File: src/rtl/burst_ecc_serial_rx_if.sv
// Serial link input and queued codeword output of the burst-ECC receiver.
// The master drives the link bits and out_ready; the slave (receiver) returns queued entries.
interface burst_ecc_serial_rx_if #(
  parameter int unsigned DATA_WIDTH = 8,
  parameter int unsigned SYN_WIDTH  = 8
);
  logic                  rx_bit;
  logic                  rx_bit_valid;
  logic                  rx_frame_start;
  logic                  out_valid;
  logic                  out_ready;
  logic [DATA_WIDTH-1:0] out_data;
  logic                  out_error;
  logic [SYN_WIDTH-1:0]  out_syndrome;

  modport master (
    output rx_bit, rx_bit_valid, rx_frame_start, out_ready,
    input  out_valid, out_data, out_error, out_syndrome
  );

  modport slave (
    input  rx_bit, rx_bit_valid, rx_frame_start, out_ready,
    output out_valid, out_data, out_error, out_syndrome
  );
endinterface

File: src/rtl/burst_ecc_serial_rx.sv
// Burst-ECC link receiver: deserialises LSB-first 16-bit codewords, checks parity,
// queues {error, syndrome, data} toward the consumer and keeps saturating link statistics.
module burst_ecc_serial_rx #(
  parameter int unsigned DATA_WIDTH     = 8,
  parameter int unsigned CODEWORD_WIDTH = 16,
  parameter int unsigned FIFO_DEPTH     = 4,
  parameter int unsigned CNT_WIDTH      = 8
) (
  input  logic                 clk,
  input  logic                 rst,
  burst_ecc_serial_rx_if.slave bus,
  output logic [CNT_WIDTH-1:0] err_count,
  output logic [CNT_WIDTH-1:0] drop_count,
  output logic [CNT_WIDTH-1:0] frame_err_count,
  output logic                 overflow
);

  localparam int unsigned PAR_WIDTH   = CODEWORD_WIDTH - DATA_WIDTH;
  localparam int unsigned ENTRY_WIDTH = 1 + PAR_WIDTH + DATA_WIDTH;
  localparam int unsigned PTR_WIDTH   = $clog2(FIFO_DEPTH);
  localparam int unsigned OCC_WIDTH   = PTR_WIDTH + 1;
  localparam int unsigned BIT_WIDTH   = $clog2(CODEWORD_WIDTH);

  localparam logic [BIT_WIDTH-1:0] LAST_BIT = BIT_WIDTH'(CODEWORD_WIDTH - 1);
  localparam logic [OCC_WIDTH-1:0] OCC_FULL = OCC_WIDTH'(FIFO_DEPTH);

  typedef enum logic [1:0] {
    S_IDLE  = 2'd0,
    S_SHIFT = 2'd1,
    S_CHECK = 2'd2
  } state_e;

  state_e                   state_q;
  logic [CODEWORD_WIDTH-1:0] cw_q;
  logic [BIT_WIDTH-1:0]     bit_cnt_q;

  logic [ENTRY_WIDTH-1:0]   mem_q [FIFO_DEPTH];
  logic [PTR_WIDTH-1:0]     wr_ptr_q;
  logic [PTR_WIDTH-1:0]     rd_ptr_q;
  logic [OCC_WIDTH-1:0]     occ_q;
  logic [OCC_WIDTH-1:0]     occ_d;
  logic                     valid_q;

  logic [CNT_WIDTH-1:0]     err_cnt_q;
  logic [CNT_WIDTH-1:0]     drop_cnt_q;
  logic [CNT_WIDTH-1:0]     ferr_cnt_q;
  logic                     overflow_q;

  logic [2:0]               grp_c;
  logic [PAR_WIDTH-1:0]     syn_c;
  logic                     syn_err_c;
  logic                     start_bit_c;
  logic                     data_bit_c;
  logic                     push_c;
  logic                     pop_c;
  logic                     full_c;
  logic                     push_ok_c;

  // Parity groups over the data byte; parity bit i is covered by group (i mod 3).
  assign grp_c[0] = cw_q[1] ^ cw_q[4] ^ cw_q[7];
  assign grp_c[1] = cw_q[0] ^ cw_q[3] ^ cw_q[6];
  assign grp_c[2] = cw_q[2] ^ cw_q[5];

  for (genvar i = 0; i < PAR_WIDTH; i++) begin : g_syn
    assign syn_c[i] = cw_q[DATA_WIDTH + i] ^ grp_c[i % 3];
  end

  assign syn_err_c   = |syn_c;
  assign start_bit_c = bus.rx_bit_valid & bus.rx_frame_start;
  assign data_bit_c  = bus.rx_bit_valid & ~bus.rx_frame_start;

  assign push_c    = (state_q == S_CHECK);
  assign pop_c     = valid_q & bus.out_ready;
  assign full_c    = (occ_q == OCC_FULL);
  assign push_ok_c = push_c & (~full_c | pop_c);

  always_comb begin
    occ_d = occ_q;
    case ({push_ok_c, pop_c})
      2'b10:   occ_d = occ_q + OCC_WIDTH'(1);
      2'b01:   occ_d = occ_q - OCC_WIDTH'(1);
      default: occ_d = occ_q;
    endcase
  end

  // Frame assembly FSM: bit 0 is always taken on frame_start, even mid-frame or in CHECK.
  always_ff @(posedge clk) begin
    if (rst) begin
      state_q    <= S_IDLE;
      cw_q       <= '0;
      bit_cnt_q  <= '0;
      ferr_cnt_q <= '0;
    end else begin
      case (state_q)
        S_IDLE: begin
          if (start_bit_c) begin
            cw_q[0]   <= bus.rx_bit;
            bit_cnt_q <= BIT_WIDTH'(1);
            state_q   <= S_SHIFT;
          end
        end
        S_SHIFT: begin
          if (start_bit_c) begin
            cw_q[0]   <= bus.rx_bit;
            bit_cnt_q <= BIT_WIDTH'(1);
            if (ferr_cnt_q != '1) ferr_cnt_q <= ferr_cnt_q + CNT_WIDTH'(1);
          end else if (data_bit_c) begin
            cw_q[bit_cnt_q] <= bus.rx_bit;
            bit_cnt_q       <= bit_cnt_q + BIT_WIDTH'(1);
            if (bit_cnt_q == LAST_BIT) state_q <= S_CHECK;
          end
        end
        S_CHECK: begin
          if (start_bit_c) begin
            cw_q[0]   <= bus.rx_bit;
            bit_cnt_q <= BIT_WIDTH'(1);
            state_q   <= S_SHIFT;
          end else begin
            state_q   <= S_IDLE;
          end
        end
        default: state_q <= S_IDLE;
      endcase
    end
  end

  // Output queue; a full queue still accepts a push when the head leaves in the same cycle.
  always_ff @(posedge clk) begin
    if (rst) begin
      for (int i = 0; i < FIFO_DEPTH; i++) mem_q[i] <= '0;
      wr_ptr_q <= '0;
      rd_ptr_q <= '0;
      occ_q    <= '0;
      valid_q  <= 1'b0;
    end else begin
      if (push_ok_c) begin
        mem_q[wr_ptr_q] <= {syn_err_c, syn_c, cw_q[DATA_WIDTH-1:0]};
        wr_ptr_q        <= wr_ptr_q + PTR_WIDTH'(1);
      end
      if (pop_c) rd_ptr_q <= rd_ptr_q + PTR_WIDTH'(1);
      occ_q   <= occ_d;
      valid_q <= (occ_d != '0);
    end
  end

  // Link statistics; dropped entries still count toward err_count.
  always_ff @(posedge clk) begin
    if (rst) begin
      err_cnt_q  <= '0;
      drop_cnt_q <= '0;
      overflow_q <= 1'b0;
    end else if (push_c) begin
      if (syn_err_c && (err_cnt_q != '1)) err_cnt_q <= err_cnt_q + CNT_WIDTH'(1);
      if (!push_ok_c) begin
        overflow_q <= 1'b1;
        if (drop_cnt_q != '1) drop_cnt_q <= drop_cnt_q + CNT_WIDTH'(1);
      end
    end
  end

  assign bus.out_valid = valid_q;
  assign {bus.out_error, bus.out_syndrome, bus.out_data} = mem_q[rd_ptr_q];

  assign err_count       = err_cnt_q;
  assign drop_count      = drop_cnt_q;
  assign frame_err_count = ferr_cnt_q;
  assign overflow        = overflow_q;

endmodule

File: src/flat_wrapper.sv
// flat-port wrapper written by rule: the top's interface ports become plain ports
module burst_ecc_serial_rx_flat 
#(
  parameter int unsigned DATA_WIDTH     = 8,
  parameter int unsigned CODEWORD_WIDTH = 16,
  parameter int unsigned FIFO_DEPTH     = 4,
  parameter int unsigned CNT_WIDTH      = 8
)
  (clk, rst, err_count, drop_count, frame_err_count, overflow, bus_rx_bit, bus_rx_bit_valid, bus_rx_frame_start, bus_out_ready, bus_out_valid, bus_out_data, bus_out_error, bus_out_syndrome);
  burst_ecc_serial_rx_if #(.DATA_WIDTH(DATA_WIDTH), .SYN_WIDTH(8)) bus_i ();
  input  logic clk;
  input  logic rst;
  output logic [CNT_WIDTH-1:0] err_count;
  output logic [CNT_WIDTH-1:0] drop_count;
  output logic [CNT_WIDTH-1:0] frame_err_count;
  output logic overflow;
  input wire logic [$bits(bus_i.rx_bit)-1:0] bus_rx_bit;
  input wire logic [$bits(bus_i.rx_bit_valid)-1:0] bus_rx_bit_valid;
  input wire logic [$bits(bus_i.rx_frame_start)-1:0] bus_rx_frame_start;
  input wire logic [$bits(bus_i.out_ready)-1:0] bus_out_ready;
  output wire logic [$bits(bus_i.out_valid)-1:0] bus_out_valid;
  output wire logic [$bits(bus_i.out_data)-1:0] bus_out_data;
  output wire logic [$bits(bus_i.out_error)-1:0] bus_out_error;
  output wire logic [$bits(bus_i.out_syndrome)-1:0] bus_out_syndrome;
  assign bus_i.rx_bit = bus_rx_bit;
  assign bus_i.rx_bit_valid = bus_rx_bit_valid;
  assign bus_i.rx_frame_start = bus_rx_frame_start;
  assign bus_i.out_ready = bus_out_ready;
  assign bus_out_valid = bus_i.out_valid;
  assign bus_out_data = bus_i.out_data;
  assign bus_out_error = bus_i.out_error;
  assign bus_out_syndrome = bus_i.out_syndrome;
  burst_ecc_serial_rx #(.DATA_WIDTH(DATA_WIDTH), .CODEWORD_WIDTH(CODEWORD_WIDTH), .FIFO_DEPTH(FIFO_DEPTH), .CNT_WIDTH(CNT_WIDTH)) u_core (.clk(clk), .rst(rst), .bus(bus_i), .err_count(err_count), .drop_count(drop_count), .frame_err_count(frame_err_count), .overflow(overflow));
endmodule
File: config.mk
export PLATFORM = ihp-sg13g2
export DESIGN_NAME = burst_ecc_serial_rx_flat
export DESIGN_NICKNAME = d
export VERILOG_FILES = /design/src/rtl/burst_ecc_serial_rx_if.sv /design/src/rtl/burst_ecc_serial_rx.sv /design/src/flat_wrapper.sv
export SDC_FILE = /design/constraint.sdc
export NUM_CORES = 1
export LEC_CHECK = 0
export ABC_AREA = 0
export BUFFER_PORTS_ARGS = -buffer_cell sg13g2_buf_2
export CORE_UTILIZATION = 57
export CTS_CLUSTER_DIAMETER = 200
export DETAILED_ROUTE_END_ITERATION = 7
export GPL_TIMING_DRIVEN = 1
export PLACE_DENSITY = 0.89
export SETUP_SLACK_MARGIN = 0.15
export SYNTH_ARGS = -nofsm -noshare
export SYNTH_HDL_FRONTEND = slang
export SYNTH_SLANG_ARGS = --single-unit
File: constraint.sdc
create_clock -name clk -period 1.68 [get_ports clk]
set_input_delay 0.168 -clock clk [delete_from_list [all_inputs] [get_ports clk]]
set_output_delay 0.168 -clock clk [all_outputs]
set_load 0.05 [all_outputs]
File: ihp-sg13g2_excerpts/config.mk
# From ihp-sg13g2/config.mk (excerpt)
# The design's config.mk overrides what is set with ?=.
export DONT_USE_CELLS += \
sg13g2_lgcp_1 \
sg13g2_sighold \
sg13g2_slgcp_1 \
sg13g2_dfrbp_2
export MIN_ROUTING_LAYER    ?= Metal2
export MAX_ROUTING_LAYER    ?= Metal5
File: ihp-sg13g2_excerpts/tech.lef
# From ihp-sg13g2/lef/sg13g2_tech.lef (excerpt)
LAYER Metal2
  TYPE ROUTING ;
  DIRECTION VERTICAL ;
  PITCH 0.48 ;
  WIDTH 0.20 ;
END Metal2
LAYER Metal3
  TYPE ROUTING ;
  DIRECTION HORIZONTAL ;
  PITCH 0.42 ;
  WIDTH 0.20 ;
END Metal3
LAYER Metal4
  TYPE ROUTING ;
  DIRECTION VERTICAL ;
  PITCH 0.48 ;
  WIDTH 0.20 ;
END Metal4
LAYER Metal5
  TYPE ROUTING ;
  DIRECTION HORIZONTAL ;
  PITCH 0.42 ;
  WIDTH 0.20 ;
END Metal5
# From ihp-sg13g2/lef/sg13g2_stdcell.lef (excerpt)
SITE CoreSite
  CLASS CORE ;
  SIZE 0.48 BY 3.78 ;
END CoreSite
File: ihp-sg13g2_excerpts/setRC.tcl
# From ihp-sg13g2/setRC.tcl (excerpt)
# kohm/um and pF/um, for estimates until the routed wires are extracted.
set_layer_rc -layer Metal2 -resistance 2.53519E-03 -capacitance 1.69121E-04
set_layer_rc -layer Metal3 -resistance 1.54329E-03 -capacitance 1.82832E-04
set_layer_rc -layer Metal4 -resistance 6.31424E-04 -capacitance 1.66454E-04
set_layer_rc -layer Metal5 -resistance 6.84051E-04 -capacitance 8.57431E-05
set_wire_rc -signal -resistance 2.07259E-03 -capacitance 1.73072E-04
set_wire_rc -clock -resistance 2.48603E-03 -capacitance 1.44812E-04
File: ihp-sg13g2_excerpts/cells.lib
/* Parts of the Liberty data used for synthesis and timing (excerpt, values as in the source). It
   holds, for a selection of cell families, the type with the most instances after synthesis (run
   1). It also covers part of the worst setup path after layout (run 1). Some of that path's arcs
   have their delay table, with only the index points near the path's slews and loads. Where several
   tables fit an arc's edges, the slowest sets its delay; tables that set no delay on this path are
   left out. Further tables are examples, with their first few index points only. Other cells,
   attributes and tables are omitted. */
/* ihp-sg13g2/lib/sg13g2_stdcell_typ_1p20V_25C.lib */
library (sg13g2_stdcell_typ_1p20V_25C) {
  delay_model : table_lookup;
  capacitive_load_unit (1,pf);
  leakage_power_unit : "1pW";
  time_unit : "1ns";
  voltage_unit : "1V";
  input_threshold_pct_fall : 50;
  input_threshold_pct_rise : 50;
  nom_temperature : 25;
  nom_voltage : 1.2;
  output_threshold_pct_fall : 50;
  output_threshold_pct_rise : 50;
  slew_lower_threshold_pct_fall : 20;
  slew_lower_threshold_pct_rise : 20;
  slew_upper_threshold_pct_fall : 80;
  slew_upper_threshold_pct_rise : 80;
  operating_conditions (sg13g2_stdcell_typ_1p20V_25C) {
    process : 1;
    temperature : 25;
    voltage : 1.2;
  }
  power_lut_template (POWER_7x7ds1) {
    variable_1 : input_transition_time;
    variable_2 : total_output_net_capacitance;
  }
  lu_table_template (TIMING_DELAY_7x7ds1) {
    variable_1 : input_net_transition;
    variable_2 : total_output_net_capacitance;
  }
  power_lut_template (passive_POWER_7x1ds1) {
    variable_1 : input_transition_time;
  }
  cell (sg13g2_a21o_1) {
    area : 12.7008;
    cell_leakage_power : 158.296;
    pin (X) {
      direction : "output";
      function : "((A1*A2)+B1)";
      internal_power () {
        related_pin : "B1";
        rise_power (POWER_7x7ds1) {
          index_1 ("0.0186, 0.0966, 0.174");
          index_2 ("0.001, 0.0234");
          values ( \
            "0.0061412, 0.0065501", \
            "0.00579136, 0.00613839", \
            "0.00579832, 0.00602943" \
          );
        }
      }
    }
    pin (A1) {
      direction : "input";
      capacitance : 0.00271758;
      rise_capacitance : 0.00270998;
      fall_capacitance : 0.00272519;
    }
    pin (A2) {
      direction : "input";
      capacitance : 0.00280734;
      rise_capacitance : 0.00285139;
      fall_capacitance : 0.00276328;
    }
    pin (B1) {
      direction : "input";
      capacitance : 0.00263163;
      rise_capacitance : 0.00269596;
      fall_capacitance : 0.00256731;
    }
  }
  cell (sg13g2_a221oi_1) {
    area : 14.5152;
    pin (Y) {
      direction : "output";
      function : "!((A1*A2)+(B1*B2)+C1)";
      timing () {
        related_pin : "B1";
        timing_sense : negative_unate;
        timing_type : combinational;
        when : "(A1 * !A2 * B2 * !C1)";
        cell_fall (TIMING_DELAY_7x7ds1) {
          index_1 ("0.0966, 0.174, 0.3294");
          index_2 ("0.001, 0.0234, 0.039");
          values ( \
            "0.0772352, 0.182867, 0.247744", \
            "0.0973099, 0.22022, 0.288454", \
            "0.125271, 0.279726, 0.35872" \
          );
        }
      }
    }
    pin (A1) {
      direction : "input";
      capacitance : 0.00296655;
      rise_capacitance : 0.00294125;
      fall_capacitance : 0.00299185;
    }
    pin (A2) {
      direction : "input";
      capacitance : 0.00300247;
      rise_capacitance : 0.00305076;
      fall_capacitance : 0.00295419;
    }
    pin (B1) {
      direction : "input";
      capacitance : 0.00292453;
      rise_capacitance : 0.00291621;
      fall_capacitance : 0.00293285;
    }
    pin (B2) {
      direction : "input";
      capacitance : 0.00302059;
      rise_capacitance : 0.00308525;
      fall_capacitance : 0.00295594;
    }
    pin (C1) {
      direction : "input";
      capacitance : 0.0028559;
      rise_capacitance : 0.00293337;
      fall_capacitance : 0.00277843;
    }
  }
  cell (sg13g2_buf_1) {
    area : 7.2576;
    pin (X) {
      direction : "output";
      function : "A";
      timing () {
        related_pin : "A";
        timing_sense : positive_unate;
        timing_type : combinational;
        cell_rise (TIMING_DELAY_7x7ds1) {
          index_1 ("0.0966, 0.174, 0.3294");
          index_2 ("0.001, 0.0234");
          values ( \
            "0.0829743, 0.149228", \
            "0.103788, 0.170779", \
            "0.132908, 0.202704" \
          );
        }
      }
    }
    pin (A) {
      direction : "input";
      capacitance : 0.00226339;
      rise_capacitance : 0.00229273;
      fall_capacitance : 0.00223405;
    }
  }
  cell (sg13g2_dfrbpq_1) {
    area : 48.9888;
    cell_leakage_power : 510.516;
    pin (Q) {
      direction : "output";
      function : "IQ";
      timing () {
        related_pin : "CLK";
        timing_sense : non_unate;
        timing_type : rising_edge;
        cell_rise (TIMING_DELAY_7x7ds1) {
          index_1 ("0.0186, 0.0966");
          index_2 ("0.0234, 0.039");
          values ( \
            "0.221556, 0.264872", \
            "0.259702, 0.303134" \
          );
        }
      }
    }
    pin (CLK) {
      direction : "input";
      capacitance : 0.00276968;
      rise_capacitance : 0.00296935;
      fall_capacitance : 0.00253673;
      internal_power () {
        rise_power (passive_POWER_7x1ds1) {
          index_1 ("0.0186, 0.0966");
          values ( \
            "0.0110468, 0.0106605" \
          );
        }
      }
    }
    pin (D) {
      direction : "input";
      capacitance : 0.00141962;
      rise_capacitance : 0.00140953;
      fall_capacitance : 0.00142972;
    }
    pin (RESET_B) {
      direction : "input";
      capacitance : 0.00508666;
      rise_capacitance : 0.00509659;
      fall_capacitance : 0.00507838;
    }
    ff (IQ,IQN) {
      clear : "RESET_B'";
      clocked_on : "CLK";
      next_state : "D";
    }
  }
  cell (sg13g2_nand4_1) {
    area : 10.8864;
    pin (Y) {
      direction : "output";
      function : "!(A*B*C*D)";
      timing () {
        related_pin : "A";
        timing_sense : negative_unate;
        timing_type : combinational;
        cell_fall (TIMING_DELAY_7x7ds1) {
          index_1 ("0.0186, 0.0966");
          index_2 ("0.0234, 0.039");
          values ( \
            "0.23621, 0.358715", \
            "0.269501, 0.392465" \
          );
        }
      }
    }
    pin (A) {
      direction : "input";
      capacitance : 0.00287103;
      rise_capacitance : 0.00290247;
      fall_capacitance : 0.00283958;
    }
    pin (B) {
      direction : "input";
      capacitance : 0.00301034;
      rise_capacitance : 0.00310698;
      fall_capacitance : 0.00291369;
    }
    pin (C) {
      direction : "input";
      capacitance : 0.00302907;
      rise_capacitance : 0.00313842;
      fall_capacitance : 0.00291972;
    }
    pin (D) {
      direction : "input";
      capacitance : 0.00299934;
      rise_capacitance : 0.00312127;
      fall_capacitance : 0.00287742;
    }
  }
  cell (sg13g2_nor2_1) {
    area : 7.2576;
    cell_leakage_power : 82.9235;
    pin (Y) {
      direction : "output";
      function : "!(A+B)";
    }
    pin (A) {
      direction : "input";
      capacitance : 0.00304068;
      rise_capacitance : 0.00301218;
      fall_capacitance : 0.00306918;
    }
    pin (B) {
      direction : "input";
      capacitance : 0.00291906;
      rise_capacitance : 0.00299277;
      fall_capacitance : 0.00284534;
    }
  }
  cell (sg13g2_o21ai_1) {
    area : 9.072;
    pin (Y) {
      direction : "output";
      function : "!((A1+A2)*B1)";
      timing () {
        related_pin : "A2";
        timing_sense : negative_unate;
        timing_type : combinational;
        cell_rise (TIMING_DELAY_7x7ds1) {
          index_1 ("0.174, 0.3294");
          index_2 ("0.001, 0.0234");
          values ( \
            "0.108542, 0.286795", \
            "0.138326, 0.351492" \
          );
        }
      }
    }
    pin (A1) {
      direction : "input";
      capacitance : 0.00337155;
      rise_capacitance : 0.00346418;
      fall_capacitance : 0.00327892;
    }
    pin (A2) {
      direction : "input";
      capacitance : 0.0033406;
      rise_capacitance : 0.00352754;
      fall_capacitance : 0.00315366;
    }
    pin (B1) {
      direction : "input";
      capacitance : 0.00320963;
      rise_capacitance : 0.00329962;
      fall_capacitance : 0.00311964;
    }
  }
  cell (sg13g2_xnor2_1) {
    area : 14.5152;
    pin (Y) {
      direction : "output";
      function : "!(A^B)";
      timing () {
        related_pin : "B";
        timing_sense : non_unate;
        timing_type : combinational;
        cell_rise (TIMING_DELAY_7x7ds1) {
          index_1 ("0.0186, 0.0966, 0.174, 0.3294");
          index_2 ("0.001, 0.0234, 0.039, 0.0648");
          values ( \
            "0.04714, 0.18021, 0.270233, 0.418857", \
            "0.0754391, 0.216223, 0.306536, 0.455278", \
            "0.0931871, 0.250497, 0.341779, 0.490536", \
            "0.117208, 0.310498, 0.410206, 0.56315" \
          );
        }
      }
    }
    pin (A) {
      direction : "input";
      capacitance : 0.00562179;
      rise_capacitance : 0.00565498;
      fall_capacitance : 0.0055886;
    }
    pin (B) {
      direction : "input";
      capacitance : 0.00508831;
      rise_capacitance : 0.00510961;
      fall_capacitance : 0.00506701;
    }
  }
}
### Word-level counts from Yosys, hierarchy flattened

Memories as Yosys holds them, arrays and structs flattened. A register that Yosys moved wholly into a read port is not among the register bits.
Index checks and enable logic that the tools add are counted.

* flip-flop bits (word level): 55
* bits in writable memories: 68
* input port bits: 6
* output and inout bits: 43
* memories: 1

* $add $sub $neg: 8
* magnitude comparators: 2
* equality and inequality tests: 15
* multiplexer cells: 28
* bitwise operators: 22
* reductions and logical operators: 15

Memories
* u_core.mem_q: words 4, bits a word 17, read ports 1, clocked after memory_dff 1, wr ports 4, line burst_ecc_serial_rx.sv:37 `logic [ENTRY_WIDTH-1:0] mem_q [FIFO_DEPTH];`

Operators with widths (number)
* $add 8x1->8 const B: 3
* $ne 8x8->1 const B: 3
* $mux 17: 1
* $reduce_or 17->1: 1
* $bwmux 16: 1
* $mux 2: 7
* $xor 1x1->1: 13
* $mux 4: 3
* $reduce_and 3->1: 4
* $mux 1: 11
* $ne 2x1->1 const B: 4
* $pmux 4 s2: 1
* $reduce_or 8->1: 1
* $pmux 2 s3: 1
* $pmux 3 s2: 1
* $lt 4x5->1 const B: 1
* $add 2x1->2 const B: 2
* $add 4x1->4 const B: 1
* $and 1x1->1: 4
* $demux 1 s4: 1
* $eq 2x1->1 const B: 2
* $eq 2x2->1 const B: 2
* $eq 4x4->1 const B: 1
* $ge 4x1->1 const B: 1
* other kinds (15): 20

### Longest topological paths before layout

Gate-level depths: netlist (run 1).

* depth in word-level cells: 9
* depth in mapped cells: 8
* gate-level depth less buffers: 5

### Worst setup path before layout (run 1)

No wires, ideal clock.

* path kind: register -> register
* start point: register u_core.valid_q, in the netlist u_core.bus.out_valid
* end point: memory u_core.mem_q[3][11] (netlist bit)
* setup time: 119 ps
* arrival time: 1166 ps
* data required time: 1561 ps
* slack: 395 ps
* cell stages (with the launch flop): 9
* path buffers: 3
* cell sequence: dfrbpq_1 > nand2_1 > nand3_1 > buf_2 > and3_1 > buf_2 > a21oi_2 > buf_2 > a21o_1

RTL lines
* start, declared: line burst_ecc_serial_rx.sv:42 `logic valid_q;`
* start signal, assigned: line burst_ecc_serial_rx.sv:142 `valid_q <= (occ_d != '0);`
* end, declared: line burst_ecc_serial_rx.sv:37

### Worst setup path after layout (run 1)

* start point: register u_core.cw_q[3]
* end point: register u_core.err_cnt_q[6], in the netlist u_core.err_count[6]

* cells in the longest elaborated chain, start to end: 6
* elaborated cells between the ends (all ways): 8
* those cells by class: 5 x bitwise; 3 x reduce/logical

Ends and longest elaborated chain
* start, declared: line burst_ecc_serial_rx.sv:34 `logic [CODEWORD_WIDTH-1:0] cw_q;`
* start signal, assigned by index: line burst_ecc_serial_rx.sv:108 `cw_q[bit_cnt_q] <= bus.rx_bit;`
* $xor 1x1->1 (*) (2 in series): line burst_ecc_serial_rx.sv:61 `assign grp_c[1] = cw_q[0] ^ cw_q[3] ^ cw_q[6];`
* $xor 1x1->1: line burst_ecc_serial_rx.sv:65 `assign syn_c[i] = cw_q[DATA_WIDTH + i] ^ grp_c[i % 3];`
* $reduce_or 8->1 (*): line burst_ecc_serial_rx.sv:68 `assign syn_err_c = |syn_c;`
* $logic_and 1x1->1 (*): line burst_ecc_serial_rx.sv:153 `if (syn_err_c && (err_cnt_q != '1)) err_cnt_q <= err_cnt_q + CNT_WIDTH'(1);`
* $reduce_and 2->1 (no source line) (*)
* end signal, assigned: line burst_ecc_serial_rx.sv:153
* end, declared: line burst_ecc_serial_rx.sv:44 `logic [CNT_WIDTH-1:0] err_cnt_q;`

Mark *: on every way between the ends. The rest lies on a longest branch, timed or not.
A chain may end at the register's enable or synchronous reset.

### Cells and area after synthesis (run 1), for the excerpt's cell types

Instances and area
* dfrbpq_1: number 125, area of all instances 6123.6 µm²
* nor2_1: number 58, area of all instances 420.9 µm²
* a21o_1: number 38, area of all instances 482.6 µm²
* buf_1: number 34, area of all instances 246.8 µm²
* o21ai_1: number 30, area of all instances 272.2 µm²
* xnor2_1: number 20, area of all instances 290.3 µm²
* nand4_1: number 19, area of all instances 206.8 µm²
* a221oi_1: number 4, area of all instances 58.1 µm²
* types not in the excerpt (26): number 283, area of all instances 3617.8 µm²
* all cells: number 611, area of all instances 11719.1 µm²

### Slew, load and delay along the final worst setup path (run 1)

Extracted parasitics: loads include the wires, and delays are computed at the effective capacitance, not at the whole load.

* path kind: register -> register
* launch clock arrival: 0.3643 ns

Arc by arc
* dfrbpq_1: arc CLK to Q, edge in and out rise to rise, input wire delay 0.0000 ns, slew at the input 0.0238 ns, output load 0.0320 pF, arc delay 0.2477 ns
* xnor2_1: arc B to Y, edge in and out rise to rise, input wire delay 0.0001 ns, slew at the input 0.1349 ns, output load 0.0284 pF, arc delay 0.2619 ns
* xnor2_1: arc B to Y, edge in and out rise to rise, input wire delay 0.0008 ns, slew at the input 0.2594 ns, output load 0.0173 pF, arc delay 0.2349 ns
* buf_1: arc A to X, edge in and out rise to rise, input wire delay 0.0002 ns, slew at the input 0.2008 ns, output load 0.0095 pF, arc delay 0.1344 ns
* nand4_1: arc A to Y, edge in and out rise to fall, input wire delay 0.0001 ns, slew at the input 0.0521 ns, output load 0.0238 pF, arc delay 0.2532 ns
* o21ai_1: arc A2 to Y, edge in and out fall to rise, input wire delay 0.0009 ns, slew at the input 0.2928 ns, output load 0.0068 pF, arc delay 0.1844 ns
* a221oi_1: arc B1 to Y, edge in and out rise to fall, input wire delay 0.0001 ns, slew at the input 0.1390 ns, output load 0.0056 pF, arc delay 0.1117 ns

* arrival time: 1.7947 ns
* data required time: 1.9039 ns
* slack: 0.1092 ns

==> impl_metrics.toml, run 1 <==
[route]
wl_mm = 24.7
drc_errors = 0
antenna_left = 0
wl_metal3_mm = 9.34
post_drt_wl_per_cell_um = 29.1
routed-wl-metal4_mm = 2.00
vias_per_cell = 6.50
vias = 5512
drt-initial-drc-count = 493
drt-metal2-wl_mm = 13.3
drtPass1Iterations = 5

[layout]
antennaDiodeCount = 0
nets = 853
final_common_cell = "tiehi"
fillCellCount = 732
post-route-util_pct = 73.2
drive_gt1_share_pct = 14.7
final_cell_area_um2 = 14600
final_cell_mix = "tiehi (125), dfrbpq_1 (124), nor2_1 (58), buf_1 (57), buf_2 (56)"
area_delta_synth_final_pct = 24.9

[synthesis]
synth_comb_area_leader = "simple AND/OR/NAND/NOR gates"
ys_ff_latch = 125
yosysWarnings = 1
synth_cell_type_count = 34
synth.yosys.seq_area_share_pct = 52.3
muxShareOfSynthArea_pct = 10.9
yosys.area_share.simple_pct = 18.4
synth-xor-area-share_pct = 4.21
netlist_instances = 611
synth_compound_area_share_pct = 9.58
syn_area_um2 = 11700
syn_area_per_cell_um2 = 19.2

[clocking]
clockBufferDepth = 3
cts_buffers = 49
clkTransAtPathRegs_ps = 20
cts_hold_buf = 0
insertion_delay_ps = 370
htreeDepth = 5
tritoncts = "done"
cts.sink_count = 125
cts-root-buf = "buf_8"

[placed_design]
post-place-ws_ps = 51.7
gp_congestion = 0.493
hpwl_mm = 15.8
io_buffers = 48
placed_cell_area_um2 = 13000

[floorplanning]
start_util_pct = 58.6
die-height_um = 178
io_pins = 49
nWellTaps = 0
dieArea_um2 = 31800
die_w_um = 178
coreArea_um2 = 20000
row_count = 37

[timing]
clock.fmax_mhz = 637
rsz0062_at_grt = "yes"
slew_viol_final = 0
skew_ps = 8.75
hold_viol_final = 0
finalSetupTns_ps = 0
period_minus_slack_ps = 1570
holdWs_ps = 10.9
slew_headroom_pct = 86.4
period_share_pct = 93.5
fin_ws_ps = 109
drv_fanout = 1
final-setup-viol-count = 0
tightest_slew_ps = 342

[critical_path]
cp.required_ps = 1900
cp.arrival_ps = 1790
path_max_fanout = 6
worstSetupPathType = "flop to flop"
end_kind = "flop"
reg2reg_depth = 6
cp-start-kind = "flop"

[power]
power.switching_mw = 1.42
power_switching_share_pct = 16.5
powerDensity_nw_per_um2 = 589
power.static_leakage_nw = 461
power_frac_seq_pct = 48.0
p_int_mw = 7.21
p_comb_share_pct = 6.1
vdd_drop_max_v = 0.00553
clock_power_share_pct = 45.9

[grt]
grt_usage_pct = 10.3
grt_pass1_vias = 5443
overflow = 0
grt_max_degree = 17
grt_pass1_wl_mm = 37.4
grt_antenna_before_repair = 0

[job]
cap_viol_max_count = 0

[worst_hold_path]
min_path_type = "input pin to flop"
hold_depth = 2

[outcome]
violations = "fanout limit"
status = "complete, but fails checks"
==> kinds of logic after synthesis <==
family                    after synthesis
AOI/OAI and AO/OA                     101
xor gates and xnor gates               34
buffers and inverters                  68
DFF                                   125
muxes                                  51
other                                   1
and+or+nand+nor                       231
==> timing repair <==
item                                    in CTS  in global routing
setup buffers                                5                  8
gates resized for setup                      1                  7
pin swaps                                    4                  4
endpoints found under the setup margin      14                 33
==> Yosys cell counts, drive strengths merged <==
master    n  share of area, %
nor2b    38               2.9
nand4    19               1.8
o21ai    30               2.3
xnor2    20               2.5
or2       1             0.077
a22oi     2              0.19
and2     24               1.9
mux4     17               5.5
or3       1              0.11
a21o     38               4.1
nand2    13              0.84
mux2     34               5.3
and4      9               1.1
buf      55               4.0
a221oi    4              0.50
and3      3              0.33
nor4      6              0.56
xor2     14               1.7
tiehi     1             0.062
inv      13              0.60
nor2     58               3.6
nand3b   17               1.8
nand3    27               2.1
nor3     10              0.90
a21oi    27               2.5
nand2b    5              0.39
dfrbpq  125                52
==> power by group through the flow <==
| stage | Combinational [mW] | Sequential, mW | Clock [mW] |
|---|---|---|---|
| 6_report | 0.529 | 4.14 | 3.96 |
| 5_1_grt | 0.561 | 4.14 | 4.11 |
| 4_1_cts | 0.508 | 4.14 | 3.96 |
| 3_5_place_dp | 0.492 | 4.17 | 0 |
| 3_3_place_gp | 0.480 | 4.16 | 0 |
| 2_1_floorplan | 0.427 | 4.16 | 0 |
==> through the flow <==
step                total power [mW]  instances
floorplan                       4.59        735
global placement                4.64        783
detailed placement              4.66        783
CTS                             8.61        840
global route                    8.81        848
finish                          8.63        848
==> cell type report <==
cell class | instances | area, µm² | area share (%)
sequential | 125 | 6130 | 41.9
multi-input combinational | 417 | 5050 | 34.5
clock buffer | 49 | 1500 | 10.3
timing repair buffer | 116 | 965 | 6.60
tie | 125 | 907 | 6.20
inverter | 13 | 70.8 | 0.484
clock inverter | 3 | 16.3 | 0.112
==> worst max-delay path, cell delays in order (launching register included) <==
cell	delay, ps
dfrbpq_1	250
xnor2_1	260
xnor2_1	230
buf_1	130
nand4_1	250
o21ai_1	180
a221oi_1	110
==> state kept, by name, summed over array words and instances, names as in the netlist, named ones only <==
| signal | flops |
|---|---|
| u_core.frame_err_count | 8 |
| u_core.overflow | 1 |
| u_core.occ_q | 3 |
| u_core.wr_ptr_q | 2 |
| u_core.err_count | 8 |
| u_core.drop_count | 8 |
| u_core.rd_ptr_q | 2 |
| u_core.state_q | 2 |
| u_core.bus.out_valid | 1 |
| u_core.mem_q | 68 |
| u_core.bit_cnt_q | 4 |
| u_core.cw_q | 16 |
==> worst paths after layout <==
check                                                        end                         start  slack (ps)
worst min register to register      u_core.mem_q[3][6]$_DFFE_PP_  u_core.mem_q[3][6]$_DFFE_PP_         310
worst max-delay path            u_core.err_count[6]$_SDFFE_PP0P_   u_core.cw_q[3]$_SDFFE_PP0P_         110
worst max register to register  u_core.err_count[6]$_SDFFE_PP0P_   u_core.cw_q[3]$_SDFFE_PP0P_         110
worst min-delay path                  u_core.occ_q[1]$_SDFF_PP0_                           rst          10
==> layer usage <==
metal / vias to the layer above / track usage [%] / share of wire, %
Metal1: 2607 / - / -
Metal2: 2624 / 28.0 / 54
Metal4: 5 / 0.695 / 8.1
Metal5: - / 0 / 0.065
Metal3: 276 / 14.0 / 38
(Power assumes the default switching activity.)
==> run 2: changes to the inputs <==
CTS_BUF_LIST = sg13g2_buf_8 sg13g2_buf_16   (was default)
clock period = 1.6 ns   (was 1.68 ns; I/O delays follow)
==> run 2 against run 1 <==
Net effect:
- the run still ends with fanout limit unresolved
- die area is the same
- register-to-register slack about the same
- critical path depth increased by 1
- fmax rose by 4.5%
- cell area grew 1.2%
- non-clock buffer count up 12
- global-route usage hardly changed
- core utilization grew 0.88 points
- wire length is 0.17% lower
- power increased by 5.4%
- largest power group unchanged
==> impl_metrics.toml, run 2 (synthesis gave the netlist of run 1 again) <==
[power]
total_power_mw = 9.10
p_int_mw = 7.58
power_frac_seq_pct = 47.8
power.static_leakage_nw = 452
clock_power_share_pct = 45.9
power_switching_share_pct = 16.7
power.switching_mw = 1.52
p_comb_share_pct = 6.3
vdd_drop_max_v = 0.00885
powerDensity_nw_per_um2 = 614

[floorplanning]
die-height_um = 178
die_w_um = 178
dieArea_um2 = 31800
start_util_pct = 58.6
nWellTaps = 0
io_pins = 49
coreArea_um2 = 20000
row_count = 37

[clocking]
tritoncts = "done"
cts-root-buf = "buf_8"
clockBufferDepth = 3
htreeDepth = 5
clkTransAtPathRegs_ps = 30
cts_hold_buf = 0
cts.sink_count = 125
cts_buffers = 49
insertion_delay_ps = 370

[timing]
fin_ws_ps = 96.8
period_minus_slack_ps = 1500
period_share_pct = 94.0
tightest_slew_ps = 335
rsz0062_at_grt = "yes"
drv_fanout = 1
slew_headroom_pct = 86.6
skew_ps = 7.16
slew_viol_final = 0
finalSetupTns_ps = 0
hold_viol_final = 0
clock.fmax_mhz = 665
final-setup-viol-count = 0

[grt]
grt_pass1_vias = 5341
grt_antenna_before_repair = 0
grt_usage_pct = 10.3
grt_pass1_wl_mm = 37.3
overflow = 0
grt_max_degree = 17

[route]
antenna_left = 0
post_drt_wl_per_cell_um = 28.7
routed-wl-metal4_mm = 1.95
drt-metal2-wl_mm = 13.4
drtPass1Iterations = 5
drc_errors = 0
vias = 5445
wl_mm = 24.6
vias_per_cell = 6.33
drt-initial-drc-count = 566
wl_metal3_mm = 9.25

[layout]
final_cell_mix = "tiehi (125), dfrbpq_1 (124), buf_2 (64), buf_1 (59), nor2_1 (57)"
final_common_cell = "tiehi"
drive_gt1_share_pct = 16.3
instances_no_fill = 860
nets = 865
area_delta_synth_final_pct = 26.4
largest_reg_flops = 68
top_regs = "u_core.mem_q: 68 flops, u_core.cw_q: 16 flops"
antennaDiodeCount = 0
regMostFlops = "u_core.mem_q"

[critical_path]
rrSetupSlack_ps = 100
rr_startpoint = "u_core.cw_q[3]$_SDFFE_PP0P_"
timing.rr.end = "u_core.err_count[6]$_SDFFE_PP0P_"
cp.arrival_ps = 1720
end_kind = "flop"
cp.required_ps = 1820
cp-start-kind = "flop"
path_max_fanout = 8
reg2reg_depth = 7
worstSetupPathType = "flop to flop"

[worst_hold_path]
min_path_type = "input pin to flop"
hold_end = "u_core.state_q[0]$_SDFFE_PP0P_"
hp-start = "bus_rx_frame_start"
hold_depth = 3

[placed_design]
place_inst = 786
gp_congestion = 0.506
hpwl_mm = 15.9
post-place-ws_ps = 99.2
io_buffers = 48

[outcome]
status = "complete, but fails checks"
violations = "fanout limit"

[job]
cap_viol_max_count = 0
## run 2: cell count changes in the layout (fill, tap and decap cells not counted), sizes merged
cell / previous run / this run
buf: 165 / 177
## run 2: worst max path at each step
stage,end,cells after the start,start
6_report,u_core.err_count[6]$_SDFFE_PP0P_,7,u_core.cw_q[3]$_SDFFE_PP0P_
2_1_floorplan,u_core.mem_q[3][11]$_DFFE_PP_,8,u_core.bus.out_valid$_SDFF_PP0_
3_5_place_dp,u_core.err_count[6]$_SDFFE_PP0P_,6,u_core.cw_q[4]$_SDFFE_PP0P_
4_1_cts,u_core.err_count[6]$_SDFFE_PP0P_,6,u_core.cw_q[5]$_SDFFE_PP0P_
5_1_grt,u_core.err_count[6]$_SDFFE_PP0P_,7,u_core.cw_q[3]$_SDFFE_PP0P_
3_3_place_gp,u_core.err_count[6]$_SDFFE_PP0P_,6,u_core.cw_q[4]$_SDFFE_PP0P_
## run 2: critical path: stages (launching register included)
cell and delay, ps:
dfrbpq_1 260, xnor2_1 160, buf_1 120, xnor2_1 160
and4_1 240, buf_4 160, nand2_2 100, a221oi_1 160
## run 2: repair_timing
action / in CTS / in global routing
resized for setup: 3 / 17
setup endpoints to repair: 66 / 84
pin swaps: 5 / 13
setup buffers: 8 / 14
## run 2: power by group through the flow
stage	Clock, mW	Sequential, mW	Combinational (mW)
floorplan	0	4.37	0.448
global placement	0	4.37	0.513
detailed placement	0	4.37	0.524
CTS	4.17	4.34	0.540
global route	4.34	4.35	0.609
finish	4.18	4.34	0.573
## run 2: layer usage
| metal | global-route usage [%] | part of all wire (%) | vias to the layer above |
|---|---|---|---|
| Metal4 | 0.326 | 7.9 | 2 |
| Metal1 | - | - | 2627 |
| Metal3 | 14.0 | 38 | 289 |
| Metal2 | 28.6 | 55 | 2527 |
| Metal5 | 0 | 0 | - |
## run 2: cell type report
class / count / area (µm²)
fill: 728 / 5190
sequential: 125 / 6130
timing repair buffer: 128 / 1110
tie: 125 / 907
clock buffer: 49 / 1500
clock inverter: 3 / 16.3
multi-input combinational: 417 / 5080
inverter: 13 / 70.8
## run 2: metrics by stage
stage | cell area, µm² | hold WS (ps) | utilization, %
floorplan | 12600 | 274 | -
global placement | 13000 | 288 | 65.1
detailed placement | 13000 | 292 | 65.1
CTS | 14600 | 17.1 | 73.0
global route | 14800 | 22.6 | 74.0
finish | 14800 | 27.7 | 74.0
